==> src/rtl/pe_group_acc_pkg.sv <==
// pe_group_acc_pkg: shared defaults and saturation bounds for the grouped PE accumulator.
//   TAPS_DEF / NFILT_DEF / DATA_W_DEF / ACC_W_DEF : default geometry
//   sat_max(w) / sat_min(w) : largest / smallest value of a w-bit signed number
package pe_group_acc_pkg;

    localparam int TAPS_DEF   = 5;
    localparam int NFILT_DEF  = 2;
    localparam int DATA_W_DEF = 8;
    localparam int ACC_W_DEF  = 24;

    function automatic logic signed [63:0] sat_max(input int w);
        return (64'sd1 <<< (w - 1)) - 64'sd1;
    endfunction

    function automatic logic signed [63:0] sat_min(input int w);
        return -(64'sd1 <<< (w - 1));
    endfunction

endpackage

==> src/rtl/pe_group_acc_if.sv <==
// pe_group_acc_if: weight-load, sample and result signals of pe_group_acc.
//   master : drives weights, ifmap samples and group controls, observes results
//   slave  : the accumulator block itself
interface pe_group_acc_if
    import pe_group_acc_pkg::*;
#(
    parameter int TAPS   = TAPS_DEF,
    parameter int NFILT  = NFILT_DEF,
    parameter int DATA_W = DATA_W_DEF,
    parameter int ACC_W  = ACC_W_DEF
);
    logic                      weight_en;
    logic [DATA_W-1:0]         weight_in;
    logic                      weight_ready;
    logic [TAPS*DATA_W-1:0]    ifmap_in;
    logic                      in_valid;
    logic [3:0]                acc_len;
    logic                      relu_en;
    logic [NFILT*ACC_W-1:0]    sum_out;
    logic                      out_valid;
    logic                      busy;

    modport master (
        output weight_en, weight_in, ifmap_in, in_valid, acc_len, relu_en,
        input  weight_ready, sum_out, out_valid, busy
    );

    modport slave (
        input  weight_en, weight_in, ifmap_in, in_valid, acc_len, relu_en,
        output weight_ready, sum_out, out_valid, busy
    );
endinterface

==> src/rtl/pe_tap_tree.sv <==
// pe_tap_tree: one filter's dot product, two register stages.
//   i_en1    : load stage-1 products (accepted sample)
//   i_en2    : load stage-2 tree sum (stage-1 valid)
//   i_weight : TAPS signed weights, tap 0 in LSBs
//   i_ifmap  : TAPS signed ifmap values, tap 0 in LSBs
//   o_sum    : registered full-width signed sum of the products
module pe_tap_tree
    import pe_group_acc_pkg::*;
#(
    parameter int TAPS   = TAPS_DEF,
    parameter int DATA_W = DATA_W_DEF,
    parameter int SUM_W  = 2 * DATA_W + $clog2(TAPS)
) (
    input  logic                          clk,
    input  logic                          rst,
    input  logic                          i_en1,
    input  logic                          i_en2,
    input  logic [TAPS-1:0][DATA_W-1:0]   i_weight,
    input  logic [TAPS-1:0][DATA_W-1:0]   i_ifmap,
    output logic signed [SUM_W-1:0]       o_sum
);
    localparam int PROD_W = 2 * DATA_W;

    logic [TAPS-1:0][PROD_W-1:0] r_prod;
    logic signed [SUM_W-1:0]     r_sum;
    logic signed [SUM_W-1:0]     w_sum;

    always_ff @(posedge clk or posedge rst) begin
        if (rst) begin
            r_prod <= '0;
        end else if (i_en1) begin
            for (int k = 0; k < TAPS; k++)
                r_prod[k] <= PROD_W'($signed(i_weight[k])) * PROD_W'($signed(i_ifmap[k]));
        end
    end

    // SUM_W carries log2(TAPS) guard bits, so the sum cannot overflow.
    always_comb begin
        w_sum = '0;
        for (int k = 0; k < TAPS; k++)
            w_sum = w_sum + SUM_W'($signed(r_prod[k]));
    end

    always_ff @(posedge clk or posedge rst) begin
        if (rst)        r_sum <= '0;
        else if (i_en2) r_sum <= w_sum;
    end

    assign o_sum = r_sum;
endmodule

==> src/rtl/pe_group_acc.sv <==
// pe_group_acc: NFILT filters sharing one ifmap vector; each sample is a TAPS-wide
// dot product per filter, accumulated with saturation over acc_len samples.
//   clk, rst : clock, asynchronous active-high reset
//   bus      : weight load (weight_en/weight_in/weight_ready), samples
//              (ifmap_in/in_valid/acc_len/relu_en), results (sum_out/out_valid/busy)
// Latency: sample accepted in cycle t, its group result pulses out_valid at t+3.
module pe_group_acc
    import pe_group_acc_pkg::*;
#(
    parameter int TAPS   = TAPS_DEF,
    parameter int NFILT  = NFILT_DEF,
    parameter int DATA_W = DATA_W_DEF,
    parameter int ACC_W  = ACC_W_DEF
) (
    input  logic           clk,
    input  logic           rst,
    pe_group_acc_if.slave  bus
);
    localparam int NW    = NFILT * TAPS;
    localparam int IDX_W = (NW > 1) ? $clog2(NW) : 1;
    localparam int SUM_W = 2 * DATA_W + $clog2(TAPS);

    logic [NW-1:0][DATA_W-1:0]     r_bank;
    logic [IDX_W-1:0]              r_idx;
    logic                          r_wready;
    logic [3:0]                    r_cnt, r_len;
    logic                          r_relu;
    logic [1:0]                    r_vld_pipe, r_last_pipe, r_relu_pipe;
    logic                          r_out_vld;
    logic                          w_busy, w_wr, w_acc, w_last, w_relu;
    logic [3:0]                    w_len;
    logic [NFILT-1:0][ACC_W-1:0]   w_sum_out;

    assign w_busy = (|r_vld_pipe) || (r_cnt != 4'd0);
    assign w_wr   = bus.weight_en && !w_busy;
    assign w_acc  = bus.in_valid && r_wready && !bus.weight_en;

    // Weight bank: filter-major, tap-minor; ready only once the full bank is written.
    always_ff @(posedge clk or posedge rst) begin
        if (rst) begin
            r_bank   <= '0;
            r_idx    <= '0;
            r_wready <= 1'b0;
        end else if (w_wr) begin
            r_bank[r_idx] <= bus.weight_in;
            if (r_idx == IDX_W'(NW - 1)) begin
                r_idx    <= '0;
                r_wready <= 1'b1;
            end else begin
                r_idx    <= r_idx + IDX_W'(1);
                r_wready <= 1'b0;
            end
        end
    end

    // Group length and ReLU come from the live inputs on a group's first sample,
    // from the latched copies afterwards.
    always_comb begin
        w_len  = r_len;
        w_relu = r_relu;
        if (r_cnt == 4'd0) begin
            w_len  = (bus.acc_len == 4'd0) ? 4'd1 : bus.acc_len;
            w_relu = bus.relu_en;
        end
        w_last = (r_cnt + 4'd1 == w_len);
    end

    always_ff @(posedge clk or posedge rst) begin
        if (rst) begin
            r_cnt  <= '0;
            r_len  <= '0;
            r_relu <= 1'b0;
        end else if (w_acc) begin
            if (r_cnt == 4'd0) begin
                r_len  <= w_len;
                r_relu <= w_relu;
            end
            r_cnt <= w_last ? 4'd0 : r_cnt + 4'd1;
        end
    end

    // last/relu tags travel with the valid bit to the accumulate stage.
    always_ff @(posedge clk or posedge rst) begin
        if (rst) begin
            r_vld_pipe  <= '0;
            r_last_pipe <= '0;
            r_relu_pipe <= '0;
            r_out_vld   <= 1'b0;
        end else begin
            r_vld_pipe  <= {r_vld_pipe[0], w_acc};
            r_last_pipe <= {r_last_pipe[0], w_last};
            r_relu_pipe <= {r_relu_pipe[0], w_relu};
            r_out_vld   <= r_vld_pipe[1] && r_last_pipe[1];
        end
    end

    for (genvar f = 0; f < NFILT; f++) begin : g_filt
        logic signed [SUM_W-1:0] w_tree;
        logic signed [63:0]      w_ext;
        logic signed [ACC_W-1:0] w_sat;
        logic signed [ACC_W-1:0] r_acc, r_sum;

        pe_tap_tree #(
            .TAPS   (TAPS),
            .DATA_W (DATA_W),
            .SUM_W  (SUM_W)
        ) u_tree (
            .clk      (clk),
            .rst      (rst),
            .i_en1    (w_acc),
            .i_en2    (r_vld_pipe[0]),
            .i_weight (r_bank[f*TAPS +: TAPS]),
            .i_ifmap  (bus.ifmap_in),
            .o_sum    (w_tree)
        );

        always_comb begin
            w_ext = 64'(r_acc) + 64'(w_tree);
            if (w_ext > sat_max(ACC_W))      w_sat = ACC_W'(sat_max(ACC_W));
            else if (w_ext < sat_min(ACC_W)) w_sat = ACC_W'(sat_min(ACC_W));
            else                             w_sat = w_ext[ACC_W-1:0];
        end

        // The group's last sample publishes and clears in the same edge, so the
        // next group's first sample (one cycle behind) starts from zero.
        always_ff @(posedge clk or posedge rst) begin
            if (rst) begin
                r_acc <= '0;
                r_sum <= '0;
            end else if (r_vld_pipe[1]) begin
                if (r_last_pipe[1]) begin
                    r_acc <= '0;
                    r_sum <= (r_relu_pipe[1] && w_sat < 0) ? '0 : w_sat;
                end else begin
                    r_acc <= w_sat;
                end
            end
        end

        assign w_sum_out[f] = r_sum;
    end

    assign bus.weight_ready = r_wready;
    assign bus.sum_out      = w_sum_out;
    assign bus.out_valid    = r_out_vld;
    assign bus.busy         = w_busy;
endmodule

==> src/flat_wrapper.sv <==
// flat-port wrapper written by rule: the top's interface ports become plain ports
module pe_group_acc_flat import pe_group_acc_pkg::*;
#(
    parameter int TAPS   = TAPS_DEF,
    parameter int NFILT  = NFILT_DEF,
    parameter int DATA_W = DATA_W_DEF,
    parameter int ACC_W  = ACC_W_DEF
)
  (clk, rst, bus_weight_en, bus_weight_in, bus_ifmap_in, bus_in_valid, bus_acc_len, bus_relu_en, bus_weight_ready, bus_sum_out, bus_out_valid, bus_busy);
  pe_group_acc_if #(.TAPS(TAPS), .NFILT(NFILT), .DATA_W(DATA_W), .ACC_W(ACC_W)) bus_i ();
  input  logic clk;
  input  logic rst;
  input wire logic [$bits(bus_i.weight_en)-1:0] bus_weight_en;
  input wire logic [$bits(bus_i.weight_in)-1:0] bus_weight_in;
  input wire logic [$bits(bus_i.ifmap_in)-1:0] bus_ifmap_in;
  input wire logic [$bits(bus_i.in_valid)-1:0] bus_in_valid;
  input wire logic [$bits(bus_i.acc_len)-1:0] bus_acc_len;
  input wire logic [$bits(bus_i.relu_en)-1:0] bus_relu_en;
  output wire logic [$bits(bus_i.weight_ready)-1:0] bus_weight_ready;
  output wire logic [$bits(bus_i.sum_out)-1:0] bus_sum_out;
  output wire logic [$bits(bus_i.out_valid)-1:0] bus_out_valid;
  output wire logic [$bits(bus_i.busy)-1:0] bus_busy;
  assign bus_i.weight_en = bus_weight_en;
  assign bus_i.weight_in = bus_weight_in;
  assign bus_i.ifmap_in = bus_ifmap_in;
  assign bus_i.in_valid = bus_in_valid;
  assign bus_i.acc_len = bus_acc_len;
  assign bus_i.relu_en = bus_relu_en;
  assign bus_weight_ready = bus_i.weight_ready;
  assign bus_sum_out = bus_i.sum_out;
  assign bus_out_valid = bus_i.out_valid;
  assign bus_busy = bus_i.busy;
  pe_group_acc #(.TAPS(TAPS), .NFILT(NFILT), .DATA_W(DATA_W), .ACC_W(ACC_W)) u_core (.clk(clk), .rst(rst), .bus(bus_i));
endmodule
==> config.mk <==
export PLATFORM = ihp-sg13g2
export DESIGN_NAME = pe_group_acc_flat
export DESIGN_NICKNAME = d
export VERILOG_FILES = /design/src/rtl/pe_group_acc_pkg.sv /design/src/rtl/pe_group_acc_if.sv /design/src/rtl/pe_tap_tree.sv /design/src/rtl/pe_group_acc.sv /design/src/flat_wrapper.sv
export SDC_FILE = /design/constraint.sdc
export NUM_CORES = 2
export LEC_CHECK = 0
export CAP_MARGIN = 20
export CORE_ASPECT_RATIO = 0.7
export CORE_MARGIN = 22
export CORE_UTILIZATION = 65
export DETAILED_ROUTE_END_ITERATION = 10
export DONT_BUFFER_PORTS = 1
export HOLD_SLACK_MARGIN = 0.03
export PLACE_DENSITY = 0.82
export SETUP_SLACK_MARGIN = 0.15
export SYNTH_ARGS = -nofsm -noshare
export SYNTH_HDL_FRONTEND = slang
export SYNTH_SLANG_ARGS = --single-unit
==> constraint.sdc <==
create_clock -name clk -period 11.45 [get_ports clk]
set_clock_uncertainty 0.1 [all_clocks]
set_input_delay 1.7175 -clock clk [delete_from_list [all_inputs] [get_ports clk]]
set_output_delay 1.7175 -clock clk [all_outputs]
set_load 0.005 [all_outputs]
==> summary.md <==
| Metric | Value |
|---|---|
| Metal4 wire len | between 10000 and 15000 µm |
| Leakage | roughly 4.2 µW |
| Die Ht | 374 µm |
| Syn avg cell area | 11.9 µm² |
| Relative max-transition margin | 0.630 |
| Wire per inst | 26.3 µm |
| Metal2 global-route usage | 0.302 |
| Worst hold-check path type | register to register |
| R2R cell count | 21 |
| Starting density of the core | 0.652 |
| Max-Cap Viols | 0 |
| Fmax | 216 MHz |
| Avg Vias per Cell | 6.73 |
| Die X | approximately 510 µm |
| Distinct cell type count after synthesis | 40 |
| DRT Pass-1 Iters | 5 |
| Nets@finish | 7805 |
| Commonest non-fill, non-tap cell in the layout | nand2_1 |
| Crit-path max FO | 49 |
| Worst setup SP type | primary input |
| Initial antenna violation count | 4 |
| Slew of the pin with the lowest slew margin | 0.928 ns |
| Synthesis Warnings | 1 |
| # setup viols final | 0 |
| Clock Sinks | approximately 400 |
| Metal3 GRT Util | 0.230 |
| Metal4 usage | 0.00317 |
| HPWL Detailed | around 160000 µm |
| Post-cts resize count | 0 |
| Area Growth Syn to Fin | -5.99% |
| Max VDD drop | ~2900 µV |
| Final hold vios | 0 |
| Syn Nets | 8556 |
| Critical path class | primary input to register |
| Worst setup margin | 6.83 ns |
| Die area | between 150000 and 200000 µm² |
| Via Count | 52400 |
| Fin Setup TNS | 0 ns |
| Vias in the first global route | 49200 |
| Synthesized area | ~100000 µm² |
| Largest net degree at the start of global routing | 54 |
| Gr ovfl total | 0 |
| RSZ-0062 raised after global routing | no |
| Mapped Cells | 8499 |
| CTS buffer count | 59 |
| Dpl ws | 6.58 ns |
| Iter 0 DRT Violations | 3380 |
| Post-CTS Setup Bufs | 0 |
| IO Count | 108 |
| Clk Latency, worst-skew pair | 0.30 ns |
| Ratio of cells with drive above 1 in the final layout | 0.0186 |
| Gpl congestion | roughly 0.51 |
| Critical path endpoint category | register |
| Tcrit/Tclk final | 0.404 |
| # rows | 87 |
| Most frequent cells in the layout | nand2_1, xnor2_1, o21ai_1 |
| Ys flop type | dfrbpq_1 |
| Share of the yosys chip area belonging to registers | 0.192 |
| Metal3 WL post-DR | 97500 µm |
| Global-route wire length before repair | 318000 µm |
| Pins Over Slew Limit | 0 |
| I/O Buffers | 0 |
| DRC | 0 |
| Metal2 wire length | 94500 µm |
| Status | complete, no violations |
| Post-route ant nets | 0 |
| Req. time, crit path | 11.53 ns |
| Power Density | ~45 nW/µm² |
| Core Area | about 150000 µm² |
| Post-layout power | 4300 µW |
| Bufs on Longest Clock Path | 3 |
| N_taps | 0 |
| Max-fanout violation count | 0 |
| Cts hold-fix bufs | 0 |
| Final wirelength | 205000 µm |
| Busiest grt layer | Metal2 |
| CTS tree | done |
| H-tree Lvls | 3 |
| Root Buffer | buf_16 |
| Post-synthesis register bit count | around 400 |
| Clk pin slew, worst setup/hold paths | about 0.030 ns |
| CP arrival | between 4 and 5 ns |
| WHS Path Cells | 0 |
| Final min period | roughly 4.6 ns |
| GRT Util Overall | 0.133 |
-- critical path, cell delays in order --
cell,delay [ns]
nand4_1,0.30
xor2_1,0.18
xnor2_1,0.13
xnor2_1,0.16
nor2_1,0.08
o21ai_1,0.17
a221oi_1,0.17
or2_1,0.19
o21ai_1,0.11
nand4_1,0.16
a221oi_1,0.35
nor2_1,0.09
o21ai_1,0.19
o21ai_1,0.11
o21ai_1,0.08
nand2_2,0.09
o21ai_1,0.17
xor2_1,0.17
o21ai_1,0.06
-- registers in the layout, indices dropped and copies added (netlist names), 2 cells and up --
register,flops
u_core.g_filt.u_tree.r_prod,160
u_core.r_bank,80
u_core.g_filt.r_acc,48
u_core.g_filt.r_sum,48
u_core.g_filt.u_tree.o_sum,38
u_core.r_cnt,4
u_core.r_idx,4
u_core.r_len,4
u_core.r_last_pipe,2
u_core.r_relu_pipe,2
u_core.r_vld_pipe,2
-- report_power, final --
part,internal (µW),switching (µW)
registers,1840,0
clock network,837,439
logic,473,702
-- cells by family after synthesis --
kind of cell / Yosys count / share of synthesized area
XOR/XNOR: 1424 / 0.205
buffers and inverters: 1415 / 0.131
AO/OA/AOI/OAI: 1970 / 0.192
AND/OR/NAND/NOR: 3171 / 0.258
multiplexers: 124 / 0.0223
flip-flops: 395 / 0.192
-- cell type report --
cell class | count | area [µm²]
Sequential cell | 395 | 19400
Clock buffer | 66 | 2990
Fill cell | 8339 | 59900
Multi-Input combinational cell | 6689 | 68400
Antenna cell | 39 | 212
Timing Repair Buffer | 348 | 2530
Inverter | 255 | 1400
-- per-layer routing --
layer | vias up | share of wire
Metal5 | - | 0.0061
Metal4 | 83 | 0.057
Metal3 | 2228 | 0.48
Metal2 | 23900 | 0.46
Metal1 | 26300 | -
-- path summary, 6_finish.rpt --
check                                                        startpoint                                        endpoint  slack [ns]
setup / recovery                                        bus_ifmap_in[0]  u_core.g_filt[1].u_tree.r_prod[14]$_DFFE_PP0P_        6.83
hold / removal                          u_core.r_last_pipe[0]$_DFF_PP0_                 u_core.r_last_pipe[1]$_DFF_PP0_        0.09
setup reg to reg           u_core.g_filt[1].u_tree.o_sum[0]$_DFFE_PP0P_           u_core.g_filt[1].r_sum[1]$_DFFE_PP0P_        7.77
hold reg to reg                         u_core.r_last_pipe[0]$_DFF_PP0_                 u_core.r_last_pipe[1]$_DFF_PP0_        0.09
max in group asynchronous                                           rst                   u_core.r_bank[55]$_DFFE_PP0P_        8.06
min in group asynchronous                                           rst           u_core.g_filt[0].r_acc[4]$_DFFE_PP0P_        1.77
-- metrics by stage --
step	instances	util	cell area (µm²)	hold WS, ns
after floorplan	8499	-	101000	0.0836
after global placement	7687	0.592	91600	0.0881
after detailed placement	7687	0.592	91600	0.0856
after CTS	7753	0.612	94600	0.0924
after global routing	7781	0.613	94800	0.0998
final	7792	0.613	94800	0.0917
-- cells in the mapped netlist, types with 4 or more instances --
cell	n	area (µm²)
a21o_1	134	1700
a21oi_1	471	4270
a21oi_2	32	464
a221oi_1	86	1250
a22oi_1	211	2290
and2_1	228	2070
and3_1	29	368
and4_1	11	160
buf_1	680	4940
buf_16	8	363
buf_2	233	2110
buf_4	140	2030
buf_8	99	2340
dfrbpq_1	395	19400
inv_1	250	1360
inv_2	5	36.3
mux2_1	124	2250
nand2_1	1319	9570
nand2_2	18	196
nand2b_1	217	1970
nand3_1	151	1370
nand3b_1	35	445
nand4_1	75	816
nor2_1	612	4440
nor2_2	4	43.5
nor2b_1	125	1130
nor3_1	102	925
nor3_2	6	98.0
nor4_1	20	218
nor4_2	7	152
o21ai_1	1034	9380
or2_1	175	1590
or3_1	27	343
or4_1	6	87.1
xnor2_1	1094	15900
xor2_1	330	4790
No activity file was read; power rests on OpenSTA's default activity.
